<file path="config.mk">
export PLATFORM = asap7
export DESIGN_NAME = fact_accel_mm
export DESIGN_NICKNAME = d
export VERILOG_FILES = /design/src/rtl/fact_accel_mm.sv
export SDC_FILE = /design/constraint.sdc
export NUM_CORES = 1
export LEC_CHECK = 0
export BUFFER_PORTS_ARGS = -buffer_cell BUFx2_ASAP7_75t_R
export CAP_MARGIN = 20
export CORE_MARGIN = 2.5
export CORE_UTILIZATION = 25
export CORNER = TC
export DETAILED_ROUTE_END_ITERATION = 8
export PLACE_DENSITY = 0.42
export SKIP_LAST_GASP = 1
export SYNTH_ARGS = -nofsm -noshare
export SYNTH_HDL_FRONTEND = slang
export SYNTH_SLANG_ARGS = --single-unit
</file>
<file path="constraint.sdc">
# times in ps, capacitances in fF
create_clock -name clk -period 1530 [get_ports clk]
set_clock_uncertainty 10 [all_clocks]
set_input_delay 306 -clock clk [delete_from_list [all_inputs] [get_ports clk]]
set_output_delay 306 -clock clk [all_outputs]
set_load 2 [all_outputs]
</file>
<file path="src/rtl/fact_accel_mm.sv">
// fact_accel_mm: register-mapped iterative factorial accelerator with sticky overflow flag and level interrupt
//   clk, rst     : clock, asynchronous active-high reset
//   WE, A, WD    : write enable, register address (0=N 1=CTRL 2=STATUS 3=RESULT), write data
//   RD           : combinational read data for address A
//   irq          : done && ie
module fact_accel_mm #(
  parameter int NW = 4,
  parameter int RW = 32
) (
  input  logic        clk,
  input  logic        rst,
  input  logic        WE,
  input  logic [1:0]  A,
  input  logic [31:0] WD,
  output logic [31:0] RD,
  output logic        irq
);
  typedef enum logic {IDLE, MUL} state_t;
  state_t state_q;
  logic [NW-1:0] n_q, cnt_q;
  logic [RW-1:0] acc_q, result_q;
  logic ie_q, done_q, err_q;
  logic go_d, busy;
  logic [RW+NW-1:0] prod_d;
  assign go_d   = WE && A == 2'd1 && WD[0];
  assign busy   = state_q == MUL;
  assign prod_d = (RW+NW)'(acc_q) * (RW+NW)'(cnt_q);
  assign irq    = done_q && ie_q;
  always_comb
    RD = A == 2'd0 ? 32'(n_q) :
         A == 2'd1 ? {30'b0, ie_q, 1'b0} :
         A == 2'd2 ? {29'b0, err_q, busy, done_q} : 32'(result_q);
  // W1C is applied first so that flag updates from the FSM below win on the same edge
  always_ff @(posedge clk or posedge rst)
    if (rst) begin
      state_q  <= IDLE;
      n_q      <= '0;
      cnt_q    <= '0;
      acc_q    <= '0;
      result_q <= '0;
      ie_q     <= 1'b0;
      done_q   <= 1'b0;
      err_q    <= 1'b0;
    end else begin
      if (WE && A == 2'd0) n_q <= WD[NW-1:0];
      if (WE && A == 2'd1) ie_q <= WD[1];
      if (WE && A == 2'd2 && WD[0]) begin
        done_q <= 1'b0;
        err_q  <= 1'b0;
      end
      case (state_q)
        IDLE: if (go_d) begin
          acc_q   <= RW'(1);
          cnt_q   <= n_q;
          done_q  <= 1'b0;
          err_q   <= 1'b0;
          state_q <= MUL;
        end
        MUL: if (cnt_q > NW'(1)) begin
          acc_q <= prod_d[RW-1:0];
          cnt_q <= cnt_q - NW'(1);
          if (|prod_d[RW+NW-1:RW]) err_q <= 1'b1;
        end else begin
          result_q <= acc_q;
          done_q   <= 1'b1;
          state_q  <= IDLE;
        end
        default: state_q <= IDLE;
      endcase
    end
endmodule

</file>
* Yosys cells after proc, flatten, opt, wreduce, memory -nomap -nowiden
Cells that the tools add are included.
** Operators by class
- Reduce and logical (&&, ||, !) cells :: 10
- Mux-type cells :: 21
- $mul :: 1
- $lt $le $gt $ge :: 1
- Eq/ne operators :: 4
- Bitwise gates (word level) :: 2
- $add $sub $neg :: 1
** Operators by type and width (count)
- $mux W32 :: 5
- $pmux W32 S2 :: 1
- $mul A32 B4 Y36 :: 1
- $mux W1 :: 9
- $mux W4 :: 2
- $pmux W4 S2 :: 1
- $logic_and A1 B1 Y1 :: 6
- $pmux W1 S2 :: 3
- $gt A4 B1 Y1 const B :: 1
- $reduce_and A2 Y1 :: 2
- $reduce_or A4 Y1 :: 1
- $sub A4 B1 Y4 const B :: 1
- $eq A2 B1 Y1 const B :: 1
- $eq A2 B2 Y1 const B :: 1
- $logic_not A2 Y1 :: 1
- $ne A2 B1 Y1 const B :: 1
- $ne A2 B2 Y1 const B :: 1
- $not A1 Y1 :: 2
** Word-level totals
- Logic and storage cells :: 48
- Flip-flop bits (word level) :: 76
- Input port bits :: 37
- Output and inout bits :: 33

* Logic depth before layout (Yosys ltp)
Gate-level depths: netlist of run 1.
- Word-level depth :: 7
- Gate-level depth with buffers :: 17
- Gate-level depth less buffers :: 15

* Worst setup path after synthesis of run 1
Ideal clock, no wire load.
- Path type :: in2out
- From :: in A[0]
- To :: out RD[2]
- Required time :: 1214.0 ps
- Setup slack :: 786.5 ps
- Stages on the path :: 4
- Path buffers :: 2
- Arrival :: 427.5 ps
- Cell sequence :: BUFx2 -> NAND2x1 -> BUFx2 -> OAI22x1
** On the way
- Word-level cells in the longest chain between the ends :: 4
- Elaborated cells between the ends (all ways) :: 6
- Classes of those cells :: eq/ne (2); mux (3); reduce/logical (1)
** Ends and longest elaborated chain
- start, declared :: line 13 : input logic [1:0] A,
- $eq A2 B2 Y1 :: line 32 : A == 2'd2 ? {29'b0, err_q, busy, done_q} : 32'(result_q);
- $mux W32 :: line 32
- $mux W32 :: line 31 : A == 2'd1 ? {30'b0, ie_q, 1'b0} :
- $mux W32 * :: line 30 : RD = A == 2'd0 ? 32'(n_q) :
- end, declared :: line 15 : output logic [31:0] RD,
Mark *: on every way between the ends. The rest lies on a longest branch, timed or not.

* Worst setup path in the final report of run 1
- From :: in A[1]
- To :: out RD[20]
Same word-level chain as after synthesis.

==> run metrics, run 1 <==
portion of total power attributed to sequential cells 17.9%; most frequent cell after synthesis NOR2x1_ASAP7_75t_R; routed vias/inst 6.96; Fmax 1140 MHz; cells resized by post-CTS repair 0; yosys synthesis warning count 1; WP data arrival 558 ps; area share of the largest cell type after synthesis 24.1%; row count 80; category of the critical setup timing path input port to output pin; area of the mapped netlist 120 sq um; share of power burned in combinational logic 75.9%; number of nets with antenna violations after routing 0; Post-Synthesis Mean Instance Area 0.129 sq um; post-synth cell types 43; cell count after synthesis 929; total wirelength of the detailed-routed design 2790 um; startpoint types input port; timing endpoint of the critical path RD[20]; total congestion overflow after global routing 0; initial standard-cell utilization of the core 25.4%; fraction of layout instances using a drive strength above 1 28.1%; clock insertion delay at the later pin of the skew report 58 ps; routability congestion estimate 0.547; launching point of the worst reg2reg path cnt_q[2]; number of cells on the worst reg-to-reg path 14; Critical Path Start A[1]; clock transition at the registers of the reported paths 16 ps; clock buffer depth 2; wire per inst 2.41 um; largest cells by area after synthesis DFFASRHQNx1_ASAP7_75t_R, NOR2x1_ASAP7_75t_R, FAx1_ASAP7_75t_R, XOR2x2_ASAP7_75t_R, XNOR2x2_ASAP7_75t_R; final setup margin 656 ps; required time of the worst setup path 1214 ps; status complete, no violations; Final min period 874 ps; share of the clock period used by the worst path 57.1%; total global-route track usage 4.69%; final number of hold-violating endpoints 0; Die Outline Area 723 sq um; critical path capture point type output pin; worst min-delay path class flip-flop to flip-flop; Worst-Margin Slew 233 ps; initial DRC count 148; number of max-slew violations in the final report 0; proportion of synthesized chip area in sequential cells 24.1%; Fill cells 2,216; Slew headroom 27.2%; worst slack after detailed placement 651 ps; sink count of the clock tree 76; worst reg-to-reg setup slack 775 ps; hold buffers post-CTS 0; largest area contributor in the netlist DFFASRHQNx1_ASAP7_75t_R; top post-synthesis cells by count NOR2x1_ASAP7_75t_R, INVx1_ASAP7_75t_R, DFFASRHQNx1_ASAP7_75t_R; proportion of synthesized flip-flops having asynchronous set or reset 100%; number of design rule violations left after detail routing 0; area of the core 471 sq um; post-route setup TNS 0 ps; total number of H-tree levels 3; area added between synthesis and finish 7.05%; total half-perimeter wirelength after legalization and detailed placement 2070 um; first-pass GRT wire length 4330 um; clock root cell BUFx8_ASAP7_75t_R; clock tree from TritonCTS done; Max VDD drop 2030 uV; number of maximum-capacitance violations 0; ANT cells 0; post-synthesis sequential element count 76; peak fanout along the critical path 18; switching power summed over all nets 0.000403 W; die width 26.9 um; Finished Core Util 27.2%; total of endpoints with negative setup slack in the final report 0; top_reg_cell synth DFFASRHQNx1_ASAP7_75t_R; power per cell area 6150 nW/um^2; number of buffers created by CTS 9; internal power component 0.000385 W; r2r endpoint acc_q[26]; number of buffers inserted by post-CTS setup repair 0; vias in the first global route 7,579; chip height 26.9 um; length of the first detailed-routing pass in iterations 3; static leakage 90.9 nW; Ports 70; Sw Ratio 51.2%; Clock power frac 6.2%; RSZ-0062 raised after global routing no; total number of vias 8,058; maximum number of pins on one net before global-route repair 48; number of nets in the layout 1,089; Port Buf Inserts 41
worst min-delay path by stage:
stage	start	end	slack, ps	cells past startpoint
detailed placement	result_q[7]	result_q[7]	50	1
global placement	result_q[13]	result_q[13]	50	1
finish	result_q[27]	result_q[27]	49	1
floorplan	result_q[30]	result_q[30]	48	1
CTS	result_q[27]	result_q[27]	50	1
global route	result_q[13]	result_q[13]	50	1
routing by layer:
layer,up-vias,GRT usage (%),wire [um]
M1,2977,-,-
M2,4796,11.4,1270
M7,-,0,0
M6,0,0,0
M3,241,9.09,1340
M4,44,0.838,111
M5,0,1.37,64
power groups by stage:
| stage | combinational (W) | sequential (W) | clock (W) |
|---|---|---|---|
| 2_1_floorplan | 0.000576 | 0.000116 | 0 |
| 3_3_place_gp | 0.000603 | 0.000144 | 0 |
| 3_5_place_dp | 0.000602 | 0.000144 | 0 |
| 4_1_cts | 0.000605 | 0.000142 | 0.0000505 |
| 5_1_grt | 0.000632 | 0.000144 | 0.0000529 |
| 6_report | 0.000598 | 0.000141 | 0.0000487 |
stage by stage:
| step | total power, W | area, sq um | std cells | hold WS, ps |
|---|---|---|---|---|
| after floorplan | 0.000692 | 123 | 1004 | 48.3 |
| after global placement | 0.000747 | 126 | 1142 | 49.9 |
| after detailed placement | 0.000746 | 126 | 1142 | 50.2 |
| after CTS | 0.000797 | 128 | 1158 | 49.9 |
| after global routing | 0.000829 | 128 | 1158 | 50.3 |
| final | 0.000788 | 128 | 1158 | 49.1 |
cell usage in the layout (no fill, tap or decap), types with 2 or more instances in the layout:
cell type,n
AO32x1_ASAP7_75t_R,2
INVx1_ASAP7_75t_R,82
NAND3x1_ASAP7_75t_R,2
AO221x1_ASAP7_75t_R,4
OR2x2_ASAP7_75t_R,29
XNOR2x2_ASAP7_75t_R,32
AOI21x1_ASAP7_75t_R,42
AOI211x1_ASAP7_75t_R,4
AO22x1_ASAP7_75t_R,3
AO31x2_ASAP7_75t_R,2
AND4x1_ASAP7_75t_R,11
XOR2x2_ASAP7_75t_R,37
TIEHIx1_ASAP7_75t_R,76
OR4x1_ASAP7_75t_R,11
AO21x2_ASAP7_75t_R,2
OAI22x1_ASAP7_75t_R,35
NAND2x1_ASAP7_75t_R,41
OR3x1_ASAP7_75t_R,16
OA22x2_ASAP7_75t_R,8
NOR2x1_ASAP7_75t_R,162
BUFx8_ASAP7_75t_R,10
DFFASRHQNx1_ASAP7_75t_R,76
AND3x1_ASAP7_75t_R,44
MAJx2_ASAP7_75t_R,25
BUFx3_ASAP7_75t_R,11
OA211x2_ASAP7_75t_R,10
OA21x2_ASAP7_75t_R,35
BUFx2_ASAP7_75t_R,44
AO21x1_ASAP7_75t_R,29
OA31x2_ASAP7_75t_R,2
OAI21x1_ASAP7_75t_R,13
XNOR2x1_ASAP7_75t_R,4
AND2x2_ASAP7_75t_R,23
FAx1_ASAP7_75t_R,59
cell type report:
type	instances	area (sq um)	share of cell area, %
flip-flops and latches	76	28.8	22.5
multi-input cells	695	81.5	63.6
repair buffers	52	3.95	3.08
tie cells	76	3.32	2.59
clock inverters	3	0.262	0.205
clock buffers	13	1.97	1.54
inverters	83	3.65	2.84
well taps	160	4.67	3.64
critical path, cell delays in order:
cell                 delay (ps)
BUFx2_ASAP7_75t_R            31
NAND2x1_ASAP7_75t_R          90
BUFx3_ASAP7_75t_R            65
NOR2x1_ASAP7_75t_R           21
BUFx2_ASAP7_75t_R            26
cell families (layout without fill, tap and decap cells):
kind of cell	after synthesis	in the layout	synth area share (%)
AOI/OAI and AO/OA	195	195	19.8
buffers and inverters	157	151	7.80
DFF	76	76	24.1
xor gates and xnor gates	73	73	9.83
and+or+nand+nor	343	343	25.6
adders and majority gates	84	84	12.8
other	1	76	0.0365
sequential cells by signal (all words and copies together) (netlist names):
signal	flops
cnt_q	4
ie_q	1
done_q	1
result_q	32
err_q	1
n_q	4
acc_q	32
busy	1
Power figures use the tool's default switching activity.
==> inputs of run 2 (changes only) <==
Settings changed: PLACE_DENSITY 0.42 to 0.43.
Clock period 1530 ps to 709 ps, I/O delays scaled along.
==> run metrics, run 2 (synthesized netlist as in run 1, its figures left out) <==
status complete, no violations; row count 80 (unchanged); total number of H-tree levels 3 (unchanged); cells resized by post-CTS repair 0 (unchanged); number of nets in the layout 1,103 (+1.3%); number of max-slew violations in the final report 0 (unchanged); number of buffers inserted by post-CTS setup repair 0 (unchanged); clock buffer depth 2 (unchanged); share of the clock period used by the worst path 93.4%; chip height 26.9 um (unchanged); worst-case hold path end point result_q[4]; worst min-delay path class flip-flop to flip-flop; final number of hold-violating endpoints 0 (unchanged); initial standard-cell utilization of the core 25.4% (unchanged); launching point of the worst reg2reg path cnt_q[3]; r2r endpoint acc_q[29]; category of the critical setup timing path flip-flop to flip-flop; initial DRC count 188 (+27%); static leakage 94.2 nW (+3.5%); Port Buf Inserts 41 (unchanged); startpoint types flip-flop; internal power component 0.000858 W (+120%); total global-route track usage 4.77% (+0.082 points); Finished Core Util 27.6% (+0.42 points); maximum number of pins on one net before global-route repair 54 (+13%); routed vias/inst 6.92 (-0.53%); most common cell after layout, fill and taps aside NOR2x1_ASAP7_75t_R; startpoint of the lowest-slack hold path result_q[4]; portion of total power attributed to sequential cells 17.4% (-0.5 points); total half-perimeter wirelength after legalization and detailed placement 2150 um (+3.9%); routability congestion estimate 0.531 (-2.8%); area of the core 471 sq um (unchanged); Ports 70 (unchanged); switching power summed over all nets 0.000877 W (+120%); total wirelength of the detailed-routed design 2840 um (+1.8%); number of buffers created by CTS 9 (unchanged); number of design rule violations left after detail routing 0 (unchanged); Sw Ratio 50.6% (-0.61 points); fraction of layout instances using a drive strength above 1 29.1% (+1.0 points); required time of the worst setup path 731 ps (-483 ps); Max VDD drop 5070 uV (+150%); Critical Path Max Stage Delay 111 ps (+20 ps); number of maximum-capacitance violations 0 (unchanged); power per cell area 13,300 nW/um^2 (+120%); vias in the first global route 7,633 (+0.71%); critical path capture point type flip-flop; post-route setup TNS 0 ps (unchanged); clock insertion delay at the later pin of the skew report 61 ps (+3 ps); sink count of the clock tree 76 (unchanged); peak fanout along the critical path 24 (+6); Slew headroom 28.3% (+1.0 points); total of endpoints with negative setup slack in the final report 0 (unchanged); RSZ-0062 raised after global routing no; share of power burned in combinational logic 76.0% (about the same); die width 26.9 um (unchanged); clock tree from TritonCTS done; Regs by FF count acc_q (32), result_q (32); wire per inst 2.42 um (+0.58%); worst reg-to-reg setup slack 47 ps (-728 ps); length of the first detailed-routing pass in iterations 4 (+1); clock root cell BUFx8_ASAP7_75t_R; total congestion overflow after global routing 0 (unchanged); first-pass GRT wire length 4380 um (+1.2%); Worst-Margin Slew 230 ps (-3.35 ps); Fmax 1510 MHz; ANT cells 0 (unchanged); clock transition at the registers of the reported paths 19 ps (+2 ps); number of cells on the worst reg-to-reg path 14 (unchanged); worst path cell trace BUFx6f -> NOR2x1 -> FAx1 -> INVx1 -> FAx1 -> XNOR2x1 -> OR4x1 -> AOI21x1 -> AO21x1 -> AO21x2 -> AO21x1 -> AOI211x1 -> XOR2x2 -> OAI22x1; number of nets with antenna violations after routing 0 (unchanged); total number of vias 8,112 (+0.67%); Hold Path Cell Cnt 1 (unchanged); Clock power frac 6.6% (+0.4 points); CP top delay family compound AO/OA/AOI/OAI gates; Final min period 662 ps; Die Outline Area 723 sq um (unchanged); slowest cell on the critical path FAx1_ASAP7_75t_R; area added between synthesis and finish 8.71%; highest-count cells in the layout ignoring fill and taps NOR2x1_ASAP7_75t_R, INVx1_ASAP7_75t_R, DFFASRHQNx1_ASAP7_75t_R, TIEHIx1_ASAP7_75t_R, FAx1_ASAP7_75t_R; sum of buffers and inverters on the critical path 2 (-1); WP data arrival 684 ps (+126 ps); hold buffers post-CTS 0 (unchanged)
run 2: cell types whose count changed in the layout (fill, tap and decap cells not counted), sizes merged:
cell / before / now
BUF: 65 / 80
INV: 86 / 85
run 2: metrics by stage:
stage	cells	hold WS [ps]	power (W)	instance area (sq um)	setup WS [ps]
2_1_floorplan	1004	48.3	0.00149	123	26.6
6_report	1172	49.2	0.00174	130	46.6
5_1_grt	1172	50.9	0.00182	130	20.5
3_3_place_gp	1156	49.7	0.00164	128	58.3
4_1_cts	1172	49.8	0.00175	130	46.0
3_5_place_dp	1156	50.1	0.00163	128	54.1
run 2: power groups by stage:
stage,Clock (W),Combinational [W],Sequential (W)
6_report,0.000114,0.00132,0.000303
5_1_grt,0.000122,0.00139,0.000309
4_1_cts,0.000117,0.00133,0.000304
3_5_place_dp,0,0.00133,0.000307
3_3_place_gp,0,0.00133,0.000307
2_1_floorplan,0,0.00124,0.000250
run 2: final cells by class:
class	count	area, sq um
inverters	83	3.65
repair buffers	66	5.70
clock inverters	2	0.190
well taps	160	4.67
multi-input cells	695	81.5
tie cells	76	3.32
clock buffers	14	2.27
fillers	2259	341
flip-flops and latches	76	28.8
run 2: how the worst max path moves through the flow:
stage / from / end / slack, ps / cells after the start
2_1_floorplan: cnt_q[2] / acc_q[26] / 27 / 16
3_3_place_gp: cnt_q[3] / acc_q[29] / 58 / 14
3_5_place_dp: cnt_q[3] / acc_q[29] / 54 / 14
4_1_cts: cnt_q[3] / acc_q[29] / 46 / 14
5_1_grt: cnt_q[3] / acc_q[29] / 20 / 14
6_report: cnt_q[3] / acc_q[29] / 47 / 14
run 2: worst register-to-register path, stage by stage, from the launching register on:
cell	delay, ps
DFFASRHQNx1_ASAP7_75t_R	70
BUFx6f_ASAP7_75t_R	35
NOR2x1_ASAP7_75t_R	41
FAx1_ASAP7_75t_R	46
INVx1_ASAP7_75t_R	20
FAx1_ASAP7_75t_R	111
XNOR2x1_ASAP7_75t_R	54
OR4x1_ASAP7_75t_R	53
AOI21x1_ASAP7_75t_R	16
AO21x1_ASAP7_75t_R	35
AO21x2_ASAP7_75t_R	36
AO21x1_ASAP7_75t_R	36
AOI211x1_ASAP7_75t_R	25
XOR2x2_ASAP7_75t_R	32
OAI22x1_ASAP7_75t_R	14
run 2: metal layers:
layer	global-route usage, %	wire [um]	up-vias
M6	0	0	0
M5	1.15	47	0
M2	11.7	1290	4858
M4	0.969	107	36
M7	0	0	-
M3	9.32	1390	212
M1	-	-	3006
==> inputs of run 3 (changes only) <==
Settings changed: CTS_BUF_LIST from default to BUFx16f_ASAP7_75t_R, PLACE_DENSITY 0.43 to 0.54.
==> run metrics, run 3 (synthesized netlist as in run 1, its figures left out) <==
number of max-slew violations in the final report 0 (unchanged); post-route setup TNS 0 ps (unchanged); slowest cell on the critical path FAx1_ASAP7_75t_R; worst slack after detailed placement 37.8 ps (-16.2 ps); Final min period 678 ps (+15.1 ps); number of design rule violations left after detail routing 0 (unchanged); clock buffer depth 2 (unchanged); die width 26.9 um (unchanged); status complete, no violations; clock insertion delay at the later pin of the skew report 50 ps (-10 ps); highest-count cells in the layout ignoring fill and taps NOR2x1_ASAP7_75t_R, INVx1_ASAP7_75t_R, DFFASRHQNx1_ASAP7_75t_R, TIEHIx1_ASAP7_75t_R, FAx1_ASAP7_75t_R; Worst-Margin Slew 255 ps (+25.8 ps); worst min-delay path class flip-flop to flip-flop; final number of hold-violating endpoints 0 (unchanged); row count 80 (unchanged); most common cell after layout, fill and taps aside NOR2x1_ASAP7_75t_R; total number of H-tree levels 3 (unchanged); total global-route track usage 4.47% (-0.30 points); first-pass GRT wire length 4230 um (-3.4%); Non-Filler Instances 1,183 (+0.94%); clock root cell BUFx16f_ASAP7_75t_R; total of endpoints with negative setup slack in the final report 0 (unchanged); category of the critical setup timing path flip-flop to flip-flop; cells resized by post-CTS repair 0 (unchanged); Fmax 1480 MHz (-2.2%); number of maximum-capacitance violations 0 (unchanged); Ports 70 (unchanged); CP top delay family compound AO/OA/AOI/OAI gates; Max VDD drop 5120 uV (+0.96%); sink count of the clock tree 76 (unchanged); required time of the worst setup path 721 ps (-10 ps); power per cell area 13,600 nW/um^2 (+1.9%); ANT cells 0 (unchanged); Critical Path Max Stage Delay 112 ps (about the same); number of buffers inserted by post-CTS setup repair 0 (unchanged); Die Outline Area 723 sq um (unchanged); maximum number of pins on one net before global-route repair 62 (+15%); amount of wire on M4 after detailed routing 165 um (+54%); static leakage 97.0 nW (+3.1%); number of buffers created by CTS 9 (unchanged); clock tree from TritonCTS done; fraction of layout instances using a drive strength above 1 29.6% (+0.57 points); sum of buffers and inverters on the critical path 2 (unchanged); total wirelength of the detailed-routed design 2650 um (-6.6%); area added between synthesis and finish 10.1%; peak fanout along the critical path 10 (-58%); RSZ-0062 raised after global routing no; critical path capture point type flip-flop; Slew headroom 20.2% (-8.1 points); Port Buf Inserts 41 (unchanged); initial DRC count 145 (-23%); clock transition at the registers of the reported paths 11 ps (-7 ps); worst reg-to-reg setup slack 31 ps (-15 ps); number of nets in the layout 1,114 (+1.0%); Cells after DPL 1,167 (+0.95%); area of the core 471 sq um (unchanged); vias in the first global route 7,745 (+1.5%); length of the first detailed-routing pass in iterations 4 (unchanged); routed vias/inst 6.92 (about the same); initial standard-cell utilization of the core 25.4% (unchanged); chip height 26.9 um (unchanged); total half-perimeter wirelength after legalization and detailed placement 2010 um (-6.4%); worst path cell trace BUFx6f -> NOR2x1 -> FAx1 -> INVx1 -> FAx1 -> OA22x2 -> AO221x1 -> OA211x2 -> OR4x1 -> OA211x2 -> OA31x2 -> OA21x2 -> XNOR2x2 -> OAI22x1; wire per inst 2.24 um (-7.5%); routability congestion estimate 0.564 (+6.1%); share of the clock period used by the worst path 95.6% (+2.1 points); DR WL M3 1330 um (-4.3%); Finished Core Util 28.0% (+0.36 points); sum of routed wire segments on M2 1100 um (-15%); WP data arrival 689 ps (+5 ps); number of nets with antenna violations after routing 0 (unchanged); total number of vias 8,189 (+0.95%); total congestion overflow after global routing 0 (unchanged); total power draw 0.00179 W (+3.2%); startpoint types flip-flop; final setup margin 31.5 ps (-15.1 ps); Regs by FF count acc_q (32), result_q (32); hold buffers post-CTS 0 (unchanged)
run 3: cell count changes in the layout (fill, tap and decap cells not counted), moves of 2 or more:
cell / change
INVx1_ASAP7_75t_R: +2
INVx2_ASAP7_75t_R: +3
BUFx8_ASAP7_75t_R: -11
BUFx3_ASAP7_75t_R: +12
BUFx2_ASAP7_75t_R: -2
BUFx10_ASAP7_75t_R: -2
BUFx16f_ASAP7_75t_R: +9
run 3: area by class of cell:
cell class	count	area, sq um
Timing Repair Buffer	77	6.55
Multi-Input combinational cell	695	81.5
Clock inverter	7	0.437
Clock buffer	9	2.89
Inverter	83	3.65
Tap cell	160	4.67
Fill cell	2190	339
Sequential cell	76	28.8
Tie cell	76	3.32
run 3: final timing paths:
| path | end | cells after the start | startpoint |
|---|---|---|---|
| setup / recovery | acc_q[21] | 14 | cnt_q[2] |
| max in group asynchronous | result_q[9] | 3 | rst |
| hold / removal | result_q[5] | 1 | result_q[5] |
| hold reg to reg | result_q[5] | 1 | result_q[5] |
| setup reg to reg | acc_q[21] | 14 | cnt_q[2] |
| min in group asynchronous | result_q[19] | 2 | rst |
run 3: through the flow:
stage                     hold WS (ps)  area (sq um)
after CTS                         49.8           132
after global placement            49.9           129
after floorplan                   48.3           123
after global routing              50.9           132
final                             49.3           132
after detailed placement          50.0           129
run 3: routing by layer:
metal  vias up  share of wire, %  track usage (%)
M3         305                50             8.94
M1        3025                 -                -
M6           0                 0                0
M7           -                 0                0
M5           0               1.9            0.963
M4          45               6.2             1.03
M2        4814                42             10.7
run 3: power by group:
part	switching, W	internal (W)
Clock	0.0000588	0.0000898
Sequential	0.0000945	0.000211
Combinational	0.000733	0.000605
